File: src/rtl/pipe_fetch_pkg.sv
// Shared encodings for the instruction-fetch stage: next-PC selects, FSM states, bubble word.
package pipe_fetch_pkg;

    typedef enum logic [1:0] {
        PCSRC_PC4 = 2'b00,
        PCSRC_BPC = 2'b01,
        PCSRC_RPC = 2'b10,
        PCSRC_JPC = 2'b11
    } pcsrc_e;

    typedef enum logic {
        S_REQ  = 1'b0,
        S_HOLD = 1'b1
    } fetch_state_e;

    localparam logic [31:0] NOP              = 32'h0000_0000;
    localparam logic [31:0] RESET_PC_DEFAULT = 32'h0000_0000;

endpackage

File: src/rtl/pipe_npc_mux.sv
// Next-PC select: 4:1 by pcsource, overridden by a pending redirect target.
// Purely combinational, no backpressure.
module pipe_npc_mux
    import pipe_fetch_pkg::*;
(
    input  logic [1:0]  pcsource,
    input  logic [31:0] pc4,
    input  logic [31:0] bpc,
    input  logic [31:0] rpc,
    input  logic [31:0] jpc,
    input  logic        pend_valid,
    input  logic [31:0] pend_target,
    output logic [31:0] sel_target,
    output logic [31:0] npc
);

    always_comb begin
        sel_target = pc4;
        unique case (pcsrc_e'(pcsource))
            PCSRC_PC4: sel_target = pc4;
            PCSRC_BPC: sel_target = bpc;
            PCSRC_RPC: sel_target = rpc;
            PCSRC_JPC: sel_target = jpc;
        endcase
    end

    // An already-latched redirect always beats whatever ID presents now.
    assign npc = pend_valid ? pend_target : sel_target;

endmodule

File: src/rtl/pipe_fetch.sv
// Instruction fetch stage: one outstanding imem request, word hold on ID stall, redirect capture.
// imem_ack to ins is 0 cycles; wpcir=0 parks the captured word in S_HOLD and stops requesting.
module pipe_fetch
    import pipe_fetch_pkg::*;
#(
    parameter logic [31:0] RESET_PC = RESET_PC_DEFAULT
) (
    input  logic        clock,
    input  logic        resetn,
    input  logic        wpcir,
    input  logic [1:0]  pcsource,
    input  logic [31:0] bpc,
    input  logic [31:0] rpc,
    input  logic [31:0] jpc,
    output logic        imem_req,
    output logic [31:0] imem_addr,
    input  logic        imem_ack,
    input  logic [31:0] imem_rdata,
    output logic [31:0] pc,
    output logic [31:0] pc4,
    output logic [31:0] ins,
    output logic        fetch_busy
);

    fetch_state_e state_q, state_d;
    logic [31:0]  pc_q, pc_d;
    logic         pend_valid_q, pend_valid_d;
    logic [31:0]  pend_target_q, pend_target_d;
    logic [31:0]  hold_q, hold_d;
    logic         ack_mask_q, ack_mask_d;

    logic [31:0]  pc_plus4;
    logic [31:0]  sel_target;
    logic [31:0]  npc;
    logic         ack_vld;
    logic         load_pc;

    assign pc_plus4 = pc_q + 32'd4;

    // An ack landing in the first cycle after reset belongs to the abandoned request.
    assign ack_vld = imem_ack && !ack_mask_q;

    pipe_npc_mux u_npc_mux (
        .pcsource    (pcsource),
        .pc4         (pc_plus4),
        .bpc         (bpc),
        .rpc         (rpc),
        .jpc         (jpc),
        .pend_valid  (pend_valid_q),
        .pend_target (pend_target_q),
        .sel_target  (sel_target),
        .npc         (npc)
    );

    always_comb begin
        state_d       = state_q;
        pc_d          = pc_q;
        pend_valid_d  = pend_valid_q;
        pend_target_d = pend_target_q;
        hold_d        = hold_q;
        ack_mask_d    = 1'b0;
        load_pc       = 1'b0;

        unique case (state_q)
            S_REQ: begin
                if (ack_vld) begin
                    if (wpcir) begin
                        load_pc = 1'b1;
                    end else begin
                        hold_d  = imem_rdata;
                        state_d = S_HOLD;
                    end
                end else if (wpcir && (pcsrc_e'(pcsource) != PCSRC_PC4) && !pend_valid_q) begin
                    // ID moves on past the branch while we still wait; remember where to go.
                    pend_valid_d  = 1'b1;
                    pend_target_d = sel_target;
                end
            end
            S_HOLD: begin
                if (wpcir) begin
                    load_pc = 1'b1;
                    state_d = S_REQ;
                end
            end
        endcase

        if (load_pc) begin
            pc_d         = npc;
            pend_valid_d = 1'b0;
        end
    end

    always_ff @(posedge clock or negedge resetn) begin
        if (!resetn) begin
            state_q       <= S_REQ;
            pc_q          <= RESET_PC;
            pend_valid_q  <= 1'b0;
            pend_target_q <= 32'h0;
            hold_q        <= 32'h0;
            ack_mask_q    <= 1'b1;
        end else begin
            state_q       <= state_d;
            pc_q          <= pc_d;
            pend_valid_q  <= pend_valid_d;
            pend_target_q <= pend_target_d;
            hold_q        <= hold_d;
            ack_mask_q    <= ack_mask_d;
        end
    end

    always_comb begin
        imem_req   = resetn && (state_q == S_REQ);
        imem_addr  = pc_q;
        pc         = pc_q;
        pc4        = pc_plus4;
        fetch_busy = (state_q == S_REQ) && !ack_vld;
        ins        = NOP;
        unique case (state_q)
            S_REQ:  ins = ack_vld ? imem_rdata : NOP;
            S_HOLD: ins = hold_q;
        endcase
    end

endmodule

File: config.mk
export PLATFORM = ihp-sg13g2
export DESIGN_NAME = pipe_fetch
export DESIGN_NICKNAME = d
export VERILOG_FILES = /design/src/rtl/pipe_fetch_pkg.sv /design/src/rtl/pipe_npc_mux.sv /design/src/rtl/pipe_fetch.sv
export SDC_FILE = /design/constraint.sdc
export NUM_CORES = 1
export LEC_CHECK = 0
export ABC_AREA = 1
export BUFFER_PORTS_ARGS = -buffer_cell sg13g2_buf_2
export CAP_MARGIN = 20
export CORE_ASPECT_RATIO = 1.4
export CORE_UTILIZATION = 32
export CTS_CLUSTER_DIAMETER = 80
export DETAILED_ROUTE_END_ITERATION = 7
export PLACE_DENSITY_LB_ADDON = 0.1
export SLEW_MARGIN = 20
export SYNTH_ARGS = -nofsm -noshare
export SYNTH_HDL_FRONTEND = slang
export SYNTH_SLANG_ARGS = --single-unit
File: constraint.sdc
create_clock -name clock -period 3.6 [get_ports clock]
set_clock_uncertainty 0.15 [all_clocks]
set_input_delay 0.18 -clock clock [delete_from_list [all_inputs] [get_ports clock]]
set_output_delay 0.18 -clock clock [all_outputs]
set_load 0.01 [all_outputs]
Word level (Yosys, flattened, before mapping)
Cells that the tools add are included.
Widths: inputs -> output; s select.
{"block": "totals", "ff_bits": 99, "latch_bits": 0, "ram_bits": 0, "rom_bits": 0, "output_inout_bits": 130, "wordCells": 43, "n_memories": 0}
{"block": "op_classes", "add_sub_neg": 1, "n_mul": 0, "div": 0, "order_cmp": 0, "eq_ne": 5, "n_shift": 0, "n_mux": 14, "n_bitwise": 3, "reduce_logical": 14}
{"operator": "$pmux 32 s4", "n": 1}
{"operator": "$mux 32", "n": 2}
{"operator": "$pmux 32 s2", "n": 1}
{"operator": "$add 32x3->32 const B", "n": 1}
{"operator": "$reduce_and 3->1", "n": 3}
{"operator": "$mux 1", "n": 8}
{"operator": "$logic_and 1x1->1", "n": 5}
{"operator": "$eq 2x2->1 const B", "n": 2}
{"operator": "$ne 2x1->1 const B", "n": 2}
{"operator": "$pmux 1 s2", "n": 2}
{"operator": "$reduce_bool 2->1", "n": 2}
{"operator": "$logic_not 1->1", "n": 3}
{"operator": "$not 1->1", "n": 3}
{"operator": "$eq 2x1->1 const B", "n": 1}
{"operator": "$logic_not 2->1", "n": 1}

Logic depth before layout (Yosys ltp)
Gate-level depths: netlist (run 1).
{"block": "depth", "depth_word": 7, "mapped_depth": 16, "depth_no_buf": 16}

Hierarchy
Synthesis (run 1) repeated with hierarchy kept, for this count alone.
{"block": "unflattened", "cells_unflattened": 805, "area_unflattened_um2": 11982.3}
{"module": "pipe_fetch", "instances": 1, "cells_each": 455, "area_each_um2": 8554.9, "seq_area_each_um2": 4849.9}
{"module": "pipe_npc_mux", "instances": 1, "cells_each": 350, "area_each_um2": 3427.4, "seq_area_each_um2": 0.0}

Least setup slack after synthesis (run 1)
OpenSTA, ideal clock, no wires.
{"block": "synth_path", "path_type": "register -> register", "startpoint": "register pc_q[3] (netlist: imem_addr[3])", "endpoint": "register pc_q[28] (netlist: imem_addr[28])", "setup_ns": 0.122, "arrival_time_ns": 2.307, "slack_ns": 1.021, "path_stages_with_launch": 16, "synth_period_minus_slack_ns": 2.579, "cell_sequence": "dfrbpq_1 > nand2_2 > nor3_2 > nand4_1 > nor3_2 > nand4_1 > nor3_2 > nand4_1 > nor3_2 > nand4_1 > nor3_2 > nand3_1 > nand3_1 > nand2_1 > o21ai_1 > nand2_1"}
{"block": "synth_between", "elab_chain_cells": 3}
{"item": "from (decl)", "line_no": "pipe_fetch.sv:26", "rtl": "logic [31:0] pc_q, pc_d;"}
{"item": "from (signal assigned)", "line_no": "pipe_fetch.sv:103", "rtl": "pc_q <= pc_d;"}
{"item": "$add 32x3->32", "line_no": "pipe_fetch.sv:38", "rtl": "assign pc_plus4 = pc_q + 32'd4;"}
{"item": "$pmux 32 s4", "line_no": "pipe_npc_mux.sv:19", "rtl": "unique case (pcsrc_e'(pcsource))"}
{"item": "$mux 32", "line_no": "pipe_npc_mux.sv:28", "rtl": "assign npc = pend_valid ? pend_target : sel_target;"}
Every way passes these cells.
A chain may end at the register's enable or synchronous reset.

Final worst setup path (run 1)
{"block": "layout_path", "startpoint": "register pc_q[3] (netlist: imem_addr[3])", "endpoint": "output pc4[28]"}
{"block": "layout_between", "elab_chain_cells": 1}
{"item": "$add 32x3->32", "line_no": "pipe_fetch.sv:38"}
{"item": "to (decl)", "line_no": "pipe_fetch.sv:20", "rtl": "output logic [31:0] pc4,"}
Every way passes these cells.

==> load_flow_metrics.sql, run 1 <==
INSERT INTO impl_metrics (metric_group, metric, value, unit) VALUES
('route', 'remaining_drc_errors', '0', ''),
('status', 'failing_checks', 'fanout limit', ''),
('cells_and_area', 'layout-drive-gt1-share', '0.271', ''),
('grt', 'grt_util_all_layers', '0.0822', ''),
('route', 'drt-pass1-iter-count', '4', ''),
('yosys', 'yosysUniqueCellTypes', '27', ''),
('timing', 'maxClockFrequency', '305', 'MHz'),
('yosys', 'ys_dominant_reg_cell', 'sg13g2_dfrbpq_1', ''),
('cells_and_area', 'post-route-cell-area', '14300', 'um^2'),
('yosys', 'ys.warnings.count', '1', ''),
('cells_and_area', 'area_delta_synth_final', '34.7', '%'),
('route', 'routed_wl', '29.6', 'mm'),
('timing', 'fanout_violations', '1', ''),
('cells_and_area', 'final_nets', '1195', ''),
('die', 'chipWidth', '189', 'um'),
('route', 'route.metal3.wl', '13.6', 'mm'),
('status', 'run_status', 'finished, violations left', ''),
('critical_path', 'worstPathCellList', 'nand2_2 -> nor3_2 -> nand4_1 -> buf_2 -> nor3_2 -> nand4_1 -> buf_2 -> nor3_2 -> nand4_1 -> nor3_2 -> nand4_1 -> buf_2 -> nor3_2 -> nand2_1 -> nand2b_1 -> and2_1 -> buf_2', ''),
('die', 'core.rowCount', '56', ''),
('critical_path', 'critPathBufInv', '4', ''),
('timing', 'ratio_of_final_minimum_period_to_clock_period', '0.910', ''),
('route', 'dr_wl_metal4', '305', 'um'),
('worst_hold_path', 'worstHoldPathType', 'input pin to register', ''),
('die', 'initial_core_util', '0.326', ''),
('route', 'detail_route.vias_per_cell', '5.39', ''),
('die', 'overall_die_area', '47300', 'um^2'),
('critical_path', 'critical_path.top_delay_family', 'simple AND/OR/NAND/NOR gates', ''),
('die', 'floorplan.tapcells', '0', ''),
('power', 'power.density_cell_area', '290', 'nW/um^2'),
('job', 'max_cap_violations', '0', ''),
('clock_network', 'clockBufferDepth', '2', ''),
('clock_network', 'tritoncts_num_sinks', '99', ''),
('cells_and_area', 'register_area', '4850', 'um^2'),
('grt', 'grt_pass1_vias', '6049', ''),
('critical_path', 'critical_path.max_stage_delay', '0.24', 'ns'),
('grt', 'grt_pass1_wl', '43.3', 'mm'),
('route', 'final_antenna_net_count', '0', ''),
('clock_network', 'insertion_delay', '0.30', 'ns'),
('route', 'drt_iter0_drc', '233', ''),
('critical_path', 'critical_path_required', '3.27', 'ns'),
('cells_and_area', 'fill_cells', '2044', ''),
('place', 'placed_cell_area', '12900', 'um^2'),
('critical_path', 'critical_path.slowest_cell', 'sg13g2_dfrbpq_1', ''),
('timing', 'min_period', '3.28', 'ns'),
('grt', 'grt_antenna_before_repair', '0', ''),
('yosys', 'synth_net_count', '881', ''),
('critical_path', 'critical_path.most_common_cell', 'sg13g2_nor3_2', ''),
('clock_network', 'ctsHtreeMaxLevel', '4', ''),
('grt', 'gr-total-overflow', '0', ''),
('critical_path', 'critPathLaunchType', 'register', ''),
('timing', 'fin_worst_hold_slack', '0.0266', 'ns'),
('place', 'io_buffer_count', '263', ''),
('die', 'floorplan.io_pins', '264', ''),
('cells_and_area', 'final-instance-count-excl-fill', '1072', ''),
('cells_and_area', 'insertedDiodeCount', '0', ''),
('worst_hold_path', 'hold_path_cells', '4', ''),
('yosys', 'yosysSeqAreaShare', '0.457', ''),
('cells_and_area', 'multi_input_area', '4610', 'um^2'),
('power', 'ir_worst_vdd', '0.00751', 'V'),
('grt', 'grt_max_degree', '17', ''),
('timing', 'timing.max_slew.rel_slack', '0.842', ''),
('route', 'metal2Wirelength', '15.6', 'mm'),
('die', 'core_area', '32500', 'um^2'),
('critical_path', 'critical_path_peak_fanout', '6', ''),
('critical_path', 'timing.setup.critical_path_class', 'register to output pin', ''),
('place', 'place_inst', '1001', ''),
('yosys', 'netlist_area', '10600', 'um^2'),
('route', 'vias', '5780', ''),
('clock_network', 'clock_tree_from_tritoncts', 'built', ''),
('timing', 'finalSetupViolCount', '0', ''),
('route', 'route.detailed.wl_per_inst', '27.6', 'um');
## sequential cells by signal, indices dropped and copies added (netlist names)
| name | count |
|---|---|
| pend_valid_q | 1 |
| state_q | 1 |
| pend_target_q | 32 |
| ack_mask_q | 1 |
| hold_q | 32 |
| imem_addr | 32 |
## final cells by class
cell class / instances / share of cell area
flip-flops and latches: 99 / 0.339
clock inverters: 13 / 0.00495
tie cells: 1 / 0.000508
inverters: 95 / 0.0362
clock buffers: 17 / 0.0524
repair buffers: 371 / 0.244
multi-input cells: 476 / 0.323
## report_power, final
| part | total (mW) | switching (mW) | internal [mW] |
|---|---|---|---|
| clock | 1.02 | 0.344 | 0.676 |
| combinational | 1.05 | 0.560 | 0.486 |
| sequential | 2.09 | 0.162 | 1.92 |
| total | 4.15 | 1.07 | 3.09 |
## worst paths after layout
kind | start | to | slack (ns)
setup / recovery | imem_addr[3]$_DFFE_PN0P_ | pc4[28] | 0.32
hold / removal | rpc[17] | pend_target_q[17]$_DFFE_PN0P_ | 0.03
setup reg to reg | imem_addr[3]$_DFFE_PN0P_ | pend_target_q[30]$_DFFE_PN0P_ | 0.60
hold reg to reg | pend_target_q[29]$_DFFE_PN0P_ | pend_target_q[29]$_DFFE_PN0P_ | 0.15
max in group asynchronous | resetn | pend_target_q[6]$_DFFE_PN0P_ | 2.16
min in group asynchronous | resetn | imem_addr[31]$_DFFE_PN0P_ | 0.36
## timing repair
item	4_1_cts	5_1_grt
setup buffers	0	6
setup endpoints to repair	0	11
endpoints found under the hold margin	36	0
gates resized for setup	0	0
hold buffers	35	0
## logic make-up (layout without fill, tap and decap cells)
logic type / Yosys count / in the layout / synth area share
XOR/XNOR: 19 / 19 / 0.0260
AND/OR/NAND/NOR: 250 / 250 / 0.190
other: 1 / 1 / 0.000684
AO/OA/AOI/OAI: 169 / 169 / 0.154
buffers and inverters: 171 / 496 / 0.108
multiplexers: 38 / 38 / 0.0650
flip-flops: 99 / 99 / 0.457
## cells in the mapped netlist, types with 4 or more instances
| cell type | number | area [um^2] |
|---|---|---|
| sg13g2_nor2_1 | 29 | 210 |
| sg13g2_xnor2_1 | 18 | 261 |
| sg13g2_and2_1 | 10 | 90.7 |
| sg13g2_nand3_1 | 25 | 227 |
| sg13g2_nand4_1 | 13 | 142 |
| sg13g2_buf_8 | 4 | 94.3 |
| sg13g2_a21o_1 | 4 | 50.8 |
| sg13g2_nand2_1 | 150 | 1090 |
| sg13g2_buf_1 | 69 | 501 |
| sg13g2_mux2_1 | 38 | 689 |
| sg13g2_nand2b_1 | 6 | 54.4 |
| sg13g2_o21ai_1 | 91 | 826 |
| sg13g2_a22oi_1 | 26 | 282 |
| sg13g2_dfrbpq_1 | 99 | 4850 |
| sg13g2_a21oi_1 | 41 | 372 |
| sg13g2_inv_1 | 95 | 517 |
| sg13g2_nor2b_1 | 8 | 72.6 |
| sg13g2_nor3_2 | 5 | 81.6 |
| sg13g2_a221oi_1 | 7 | 102 |
## tightest hold or removal path, delay by kind of cell
| family | cells | cell delay, ns |
|---|---|---|
| AOI/OAI and AO/OA | 2 | 0.16 |
| buffers and inverters | 2 | 0.10 |
## metrics by stage
stage / utilization / worst slack, ns
final: 0.440 / 0.323
after global routing: 0.440 / -0.0197
after CTS: 0.438 / 0.0845
after detailed placement: 0.395 / 0.405
after global placement: 0.395 / 0.528
after floorplan: - / 1.02
## layout by cell type, fill, tap and decap left out, types with 16 or more instances in the layout
cell                  instances
sg13g2_buf_2                266
sg13g2_mux2_1                38
sg13g2_nand3_1               25
sg13g2_buf_16                16
sg13g2_nand2_1              150
sg13g2_a21oi_1               41
sg13g2_buf_1                 70
sg13g2_inv_1                108
sg13g2_dfrbpq_1              99
sg13g2_o21ai_1               91
sg13g2_nor2_1                29
sg13g2_dlygate4sd3_1         35
sg13g2_a22oi_1               26
sg13g2_xnor2_1               18
## metal layers
metal,GRT usage,part of all wire
Metal2,0.206,0.53
Metal3,0.131,0.46
Metal4,0,0.010
Metal5,0,0
No activity file was read; power rests on OpenSTA's default activity.
==> run 2: changes to the inputs <==
--- a/config.mk
+++ b/config.mk
@@ -5,7 +5,6 @@
 export SDC_FILE = /design/constraint.sdc
 export NUM_CORES = 1
 export LEC_CHECK = 0
-export ABC_AREA = 1
 export BUFFER_PORTS_ARGS = -buffer_cell sg13g2_buf_2
 export CAP_MARGIN = 20
 export CORE_ASPECT_RATIO = 1.4
==> load_flow_metrics.sql, run 2 <==
INSERT INTO impl_metrics (metric_group, metric, value, unit) VALUES
('timing', 'timing.max_slew.rel_slack', '0.757', ''),
('yosys', 'synth_comb_area_leader', 'simple AND/OR/NAND/NOR gates', ''),
('die', 'overall_die_area', '51500', 'um^2'),
('timing', 'fanout_violations', '1', ''),
('grt', 'grt_antenna_before_repair', '0', ''),
('timing', 'ratio_of_final_minimum_period_to_clock_period', '0.689', ''),
('cells_and_area', 'layout_commonest_cell', 'sg13g2_buf_2', ''),
('die', 'core.rowCount', '59', ''),
('power', 'power.density_cell_area', '286', 'nW/um^2'),
('cells_and_area', 'area_delta_synth_final', '30.9', '%'),
('timing', 'timing.final.ws_setup', '1.12', 'ns'),
('yosys', 'synth_largest_area_cell', 'sg13g2_dfrbpq_1', ''),
('timing', 'fin_worst_hold_slack', '0.0138', 'ns'),
('yosys', 'synth_xor_xnor_area_share', '0.0285', ''),
('die', 'die_y', '261', 'um'),
('timing', 'min_period', '2.48', 'ns'),
('grt', 'grt_util_all_layers', '0.0875', ''),
('timing', 'final_hold_violations', '0', ''),
('critical_path', 'critPathLaunchType', 'register', ''),
('yosys', 'synth-compound-area-share', '0.148', ''),
('yosys', 'yosysSeqAreaShare', '0.414', ''),
('grt', 'grt_max_degree', '17', ''),
('clock_network', 'cts_inserted_buffers', '17', ''),
('critical_path', 'critical_path.max_stage_delay', '0.44', 'ns'),
('die', 'floorplan.tapcells', '0', ''),
('cells_and_area', 'final_nets', '1186', ''),
('route', 'drt_iter0_drc', '291', ''),
('route', 'detail_route.vias_per_cell', '5.98', ''),
('timing', 'grt_setup_unrepaired', 'false', ''),
('grt', 'gr-total-overflow', '0', ''),
('yosys', 'yosys.area.top_type_share', '0.414', ''),
('cells_and_area', 'insertedDiodeCount', '0', ''),
('route', 'drt-pass1-iter-count', '4', ''),
('yosys', 'synth_net_count', '877', ''),
('clock_network', 'ctsHtreeMaxLevel', '4', ''),
('yosys', 'syn-mean-instance-area', '15.8', 'um^2'),
('die', 'chipWidth', '197', 'um'),
('yosys', 'simple_gate_area_share_of_the_yosys_netlist', '0.170', ''),
('power', 'power.share.combinational', '0.274', ''),
('place', 'gp_congestion', '0.558', ''),
('die', 'floorplan.io_pins', '264', ''),
('critical_path', 'critical_path_required', '3.27', 'ns'),
('clock_network', 'cts.repair_timing.setup_buffer_count', '0', ''),
('clock_network', 'worst_setup_hold_path_clk_slew', '0.03', 'ns'),
('worst_hold_path', 'worstHoldPathType', 'input pin to register', ''),
('route', 'remaining_drc_errors', '0', ''),
('critical_path', 'critical_path.top_delay_family', 'simple AND/OR/NAND/NOR gates', ''),
('clock_network', 'clockBufferDepth', '2', ''),
('clock_network', 'root_buffer', 'sg13g2_buf_8', ''),
('power', 'power.leakage', '1370', 'nW'),
('place', 'place_hpwl', '27.8', 'mm'),
('power', 'clock_power_share', '0.234', ''),
('yosys', 'yosysUniqueCellTypes', '35', ''),
('critical_path', 'critical_path.most_common_cell', 'sg13g2_nand4_1', ''),
('timing', 'finalSetupViolCount', '0', ''),
('cells_and_area', 'fill_cells', '2286', ''),
('critical_path', 'critical_path.slowest_cell', 'sg13g2_nand4_1', ''),
('route', 'vias', '6358', ''),
('power', 'ir_worst_vdd', '0.00759', 'V'),
('status', 'failing_checks', 'fanout limit', ''),
('critical_path', 'critPathCaptureType', 'output pin', ''),
('power', 'seq_power_share', '0.492', ''),
('grt', 'grt_pass1_wl', '50.1', 'mm'),
('yosys', 'postSynthRegisterBits', '99', ''),
('yosys', 'netlist_area', '11700', 'um^2'),
('timing', 'setup-tns-final', '0', 'ns'),
('place', 'place_inst', '992', ''),
('route', 'routed_wl', '34.2', 'mm'),
('grt', 'grt_pass1_vias', '6767', ''),
('job', 'max_cap_violations', '0', ''),
('yosys', 'ys_top_cells_by_count', '99 x sg13g2_dfrbpq_1, 80 x sg13g2_buf_1, 64 x sg13g2_inv_1', ''),
('place', 'dp_slack', '1.45', 'ns'),
('timing', 'maxClockFrequency', '403', 'MHz'),
('critical_path', 'critical_path_peak_fanout', '8', ''),
('clock_network', 'insertion_delay', '0.30', 'ns'),
('yosys', 'post_synth_mux_area_share', '0.134', ''),
('yosys', 'ys_top_cells_by_area', 'sg13g2_dfrbpq_1 41%, sg13g2_mux2_1 8.8%, sg13g2_buf_1 5.0%', ''),
('place', 'io_buffer_count', '263', ''),
('power', 'cellInternalPower', '3.21', 'mW'),
('route', 'route.detailed.wl_per_inst', '32.2', 'um'),
('die', 'core_area', '36000', 'um^2'),
('timing', 'tightestPinTransition', '0.610', 'ns'),
('critical_path', 'worstPathCellList', 'nand4_1 -> nor3_1 -> buf_1 -> nand4_1 -> nor2_1 -> xor2_1 -> buf_2', ''),
('critical_path', 'cp_data_arrival_time', '2.15', 'ns'),
('clock_network', 'tritoncts_num_sinks', '99', ''),
('yosys', 'ys_dominant_reg_cell', 'sg13g2_dfrbpq_1', ''),
('cells_and_area', 'layout-drive-gt1-share', '0.267', ''),
('power', 'switching_fraction', '0.267', ''),
('critical_path', 'critPathBufInv', '2', ''),
('cells_and_area', 'final_cell_mix', '263 x sg13g2_buf_2, 99 x sg13g2_dfrbpq_1, 88 x sg13g2_buf_1', ''),
('die', 'initial_core_util', '0.326', ''),
('yosys', 'synth_most_common_cell', 'sg13g2_dfrbpq_1', ''),
('status', 'run_status', 'finished, violations left', ''),
('cells_and_area', 'final-instance-count-excl-fill', '1063', ''),
('route', 'final_antenna_net_count', '0', ''),
('power', 'net-switching-power', '1.17', 'mW'),
('yosys', 'ys.warnings.count', '1', ''),
('critical_path', 'timing.setup.critical_path_class', 'register to output pin', ''),
('timing', 'drv_slew', '0', ''),
('yosys', 'postSynthCellCount', '743', ''),
('clock_network', 'clock_tree_from_tritoncts', 'built', '');
run 2: logic make-up after synthesis:
group | after synthesis
XOR/XNOR | 23
AO/OA/AOI/OAI | 163
flip-flops | 99
other | 1
AND/OR/NAND/NOR | 220
multiplexers | 71
buffers and inverters | 166
run 2: layer usage:
layer | GRT usage | routed length [um] | vias to the layer above
Metal1 | - | - | 3303
Metal2 | 0.216 | 17900 | 2959
Metal3 | 0.140 | 15600 | 94
Metal4 | 0.00240 | 738 | 2
Metal5 | 0 | 1 | -
run 2: worst paths after layout:
path / startpoint / end / slack [ns] / depth (start not counted)
min: rpc[28] / pend_target_q[28]$_DFFE_PN0P_ / 0.01 / 3
max: imem_addr[18]$_DFFE_PN0P_ / pc4[31] / 1.12 / 7
min in group asynchronous: resetn / pend_target_q[18]$_DFFE_PN0P_ / 0.35 / 2
max reg2reg: imem_addr[3]$_DFFE_PN0P_ / imem_addr[22]$_DFFE_PN0P_ / 1.50 / 6
min reg2reg: pend_target_q[14]$_DFFE_PN0P_ / pend_target_q[14]$_DFFE_PN0P_ / 0.13 / 2
max in group asynchronous: resetn / imem_addr[30]$_DFFE_PN0P_ / 2.12 / 5
run 2: cell type report:
| class | instances | area [um^2] | area share |
|---|---|---|---|
| inverters | 64 | 348 | 0.0227 |
| multi-input cells | 477 | 5630 | 0.367 |
| repair buffers | 392 | 3690 | 0.241 |
| clock inverters | 13 | 70.8 | 0.00461 |
| clock buffers | 17 | 749 | 0.0488 |
| tie cells | 1 | 7.26 | 0.000473 |
| flip-flops and latches | 99 | 4850 | 0.316 |
run 2: worst register-to-register path: stages (launching register included):
cell and delay, ns:
sg13g2_dfrbpq_1 0.26, sg13g2_nand4_1 0.42, sg13g2_buf_1 0.17, sg13g2_nor2_1 0.41
sg13g2_nand4_1 0.29, sg13g2_mux2_1 0.18, sg13g2_nor2b_1 0.09
run 2: power groups by stage:
| stage | combinational, mW | clock (mW) | sequential (mW) |
|---|---|---|---|
| finish | 1.20 | 1.03 | 2.16 |
| global route | 1.33 | 1.09 | 2.20 |
| CTS | 1.22 | 1.05 | 2.16 |
| detailed placement | 1.19 | 0 | 2.17 |
| global placement | 1.20 | 0 | 2.17 |
| floorplan | 0.733 | 0 | 2.12 |
run 2: through the flow:
stage	utilization	instance area (um^2)	total power [mW]
final	0.427	15400	4.38
after CTS	0.427	15400	4.43
after floorplan	-	11700	2.85
after global routing	0.427	15400	4.61
after global placement	0.385	13900	3.37
after detailed placement	0.385	13900	3.36
run 2: timing repair:
item | CTS | global route
setup endpoints to repair | 0 | 0
hold buffers | 41 | 0
hold endpoints to repair | 45 | 0
gates resized for setup | 0 | 0
==> run 3: changes to the inputs <==
==> constraint.sdc (replaced) <==
create_clock -name clock -period 2.45 [get_ports clock]
set_clock_uncertainty 0.15 [all_clocks]
set_input_delay 0.1225 -clock clock [delete_from_list [all_inputs] [get_ports clock]]
set_output_delay 0.1225 -clock clock [all_outputs]
set_load 0.01 [all_outputs]
==> load_flow_metrics.sql, run 3 (synthesis gave the netlist of run 2 again) <==
INSERT INTO impl_metrics (metric_group, metric, value, unit) VALUES
('critical_path', 'timing.setup.critical_path_class', 'register to output pin', ''),
('grt', 'grt_max_degree', '17', ''),
('clock_network', 'post_cts_resized', '0', ''),
('clock_network', 'clock_tree_from_tritoncts', 'built', ''),
('clock_network', 'root_buffer', 'sg13g2_buf_8', ''),
('timing', 'timing.max_slew.rel_slack', '0.769', ''),
('critical_path', 'critPathLaunchType', 'register', ''),
('cells_and_area', 'insertedDiodeCount', '0', ''),
('critical_path', 'critPathBufInv', '2', ''),
('timing', 'drv_slew', '0', ''),
('critical_path', 'critical_path.max_stage_delay', '0.30', 'ns'),
('timing', 'min_period', '2.18', 'ns'),
('clock_network', 'cts_inserted_buffers', '17', ''),
('clock_network', 'clockBufferDepth', '2', ''),
('power', 'ir_worst_vdd', '0.00781', 'V'),
('critical_path', 'critical_path.top_delay_family', 'simple AND/OR/NAND/NOR gates', ''),
('timing', 'fanout_violations', '1', ''),
('clock_network', 'cts-hold-fix-buffers', '56', ''),
('power', 'power.leakage', '1370', 'nW'),
('critical_path', 'critical_path.most_common_cell', 'sg13g2_nand4_1', ''),
('timing', 'setup-tns-final', '0', 'ns'),
('die', 'initial_core_util', '0.326', ''),
('power', 'power.density_cell_area', '416', 'nW/um^2'),
('route', 'remaining_drc_errors', '0', ''),
('timing', 'maxClockFrequency', '458', 'MHz'),
('status', 'failing_checks', 'fanout limit', ''),
('clock_network', 'worst_setup_hold_path_clk_slew', '0.03', 'ns'),
('critical_path', 'critical_path.slowest_cell', 'sg13g2_nand4_1', ''),
('clock_network', 'tritoncts_num_sinks', '99', ''),
('clock_network', 'insertion_delay', '0.31', 'ns'),
('route', 'final_antenna_net_count', '0', ''),
('route', 'vias', '6368', ''),
('grt', 'grt_util_all_layers', '0.0902', ''),
('critical_path', 'critPathCaptureType', 'output pin', ''),
('cells_and_area', 'layout_commonest_cell', 'sg13g2_buf_2', ''),
('place', 'gp_congestion', '0.555', ''),
('status', 'run_status', 'finished, violations left', ''),
('critical_path', 'critical_path_required', '2.18', 'ns'),
('timing', 'ratio_of_final_minimum_period_to_clock_period', '0.890', ''),
('cells_and_area', 'area_delta_synth_final', '33.3', '%'),
('cells_and_area', 'layout-drive-gt1-share', '0.271', ''),
('clock_network', 'ctsHtreeMaxLevel', '4', ''),
('place', 'place_hpwl', '28.3', 'mm'),
('grt', 'gr-total-overflow', '0', ''),
('die', 'chipWidth', '197', 'um'),
('cells_and_area', 'final_nets', '1202', ''),
('route', 'drt_iter0_drc', '312', ''),
('route', 'route.detailed.wl_per_inst', '32.5', 'um'),
('die', 'core.rowCount', '59', ''),
('worst_hold_path', 'worstHoldPathType', 'input pin to register', ''),
('die', 'die_y', '261', 'um'),
('route', 'routed_wl', '35.1', 'mm'),
('timing', 'final_hold_violations', '0', ''),
('timing', 'tightestPinTransition', '0.579', 'ns'),
('critical_path', 'cp_data_arrival_time', '1.91', 'ns'),
('die', 'floorplan.tapcells', '0', ''),
('die', 'floorplan.io_pins', '264', ''),
('route', 'drt-pass1-iter-count', '4', ''),
('clock_network', 'cts.repair_timing.setup_buffer_count', '0', ''),
('critical_path', 'worstPathCellList', 'nand4_1 -> buf_1 -> nor4_2 -> nand4_1 -> nor2_1 -> xor2_1 -> buf_2', ''),
('timing', 'finalSetupViolCount', '0', ''),
('route', 'detail_route.vias_per_cell', '5.90', ''),
('place', 'io_buffer_count', '263', ''),
('cells_and_area', 'final_cell_mix', '270 x sg13g2_buf_2, 99 x sg13g2_dfrbpq_1, 81 x sg13g2_buf_1', ''),
('timing', 'grt_setup_unrepaired', 'false', ''),
('grt', 'grt_antenna_before_repair', '0', ''),
('job', 'max_cap_violations', '0', ''),
('critical_path', 'critical_path_peak_fanout', '8', ''),
('cells_and_area', 'final-instance-count-excl-fill', '1079', ''),
('die', 'overall_die_area', '51500', 'um^2'),
('grt', 'grt_pass1_wl', '52.0', 'mm'),
('die', 'core_area', '36000', 'um^2'),
('grt', 'grt_pass1_vias', '6930', ''),
('place', 'place_inst', '993', '');
## run 3: cell types whose count changed in the layout (fill, tap and decap cells not counted), sizes merged
| cell | delta |
|---|---|
| dlygate4sd3 | +15 |
| buf | +1 |
## run 3: final cells by class
class	instances	area, um^2
clock inverters	13	70.8
multi-input cells	477	5630
fillers	2255	20300
flip-flops and latches	99	4850
tie cells	1	7.26
clock buffers	17	749
inverters	64	348
repair buffers	408	3970
## run 3: path summary, 6_finish.rpt
| check | start | endpoint | slack [ns] | cells past startpoint |
|---|---|---|---|---|
| min in group asynchronous | resetn | imem_addr[9]$_DFFE_PN0P_ | 0.33 | 2 |
| max reg2reg | pend_valid_q$_DFFE_PN0P_ | pend_target_q[9]$_DFFE_PN0P_ | 0.39 | 8 |
| max | imem_addr[3]$_DFFE_PN0P_ | pc4[31] | 0.27 | 7 |
| min reg2reg | pend_target_q[12]$_DFFE_PN0P_ | pend_target_q[12]$_DFFE_PN0P_ | 0.13 | 2 |
| max in group asynchronous | resetn | pend_target_q[2]$_DFFE_PN0P_ | 1.13 | 5 |
| min | jpc[19] | pend_target_q[19]$_DFFE_PN0P_ | 0.007 | 5 |
## run 3: stage by stage
step	total power [mW]	worst slack [ns]	utilization	cell area, um^2	hold WS, ns
final	6.49	0.268	0.434	15600	0.00686
after global routing	6.84	0.0262	0.434	15600	0.00515
after detailed placement	4.95	0.551	0.386	13900	0.125
after global placement	4.96	0.580	0.386	13900	0.122
after CTS	6.56	0.222	0.434	15600	0.000917
after floorplan	4.19	0.929	-	11700	0.0695
## run 3: metal layers
metal,wire length (um),up-vias,global-route usage,part of all wire
Metal2,18700,2944,0.225,0.53
Metal3,15500,95,0.141,0.44
Metal1,-,3329,-,-
Metal4,940,0,0.00317,0.027
Metal5,0,-,0,0
## run 3: tightest hold or removal path: cells and delay by family
kind / cells / cell delay, ns
buffers and inverters: 1 / 0.06
AND/OR/NAND/NOR: 3 / 0.19
AO/OA/AOI/OAI: 1 / 0.05
## run 3: power breakdown
group / total, mW / internal (mW) / switching [mW]
logic: 1.80 / 0.876 / 0.923
registers: 3.17 / 2.87 / 0.306
clock network: 1.52 / 0.994 / 0.528
total: 6.49 / 4.74 / 1.76
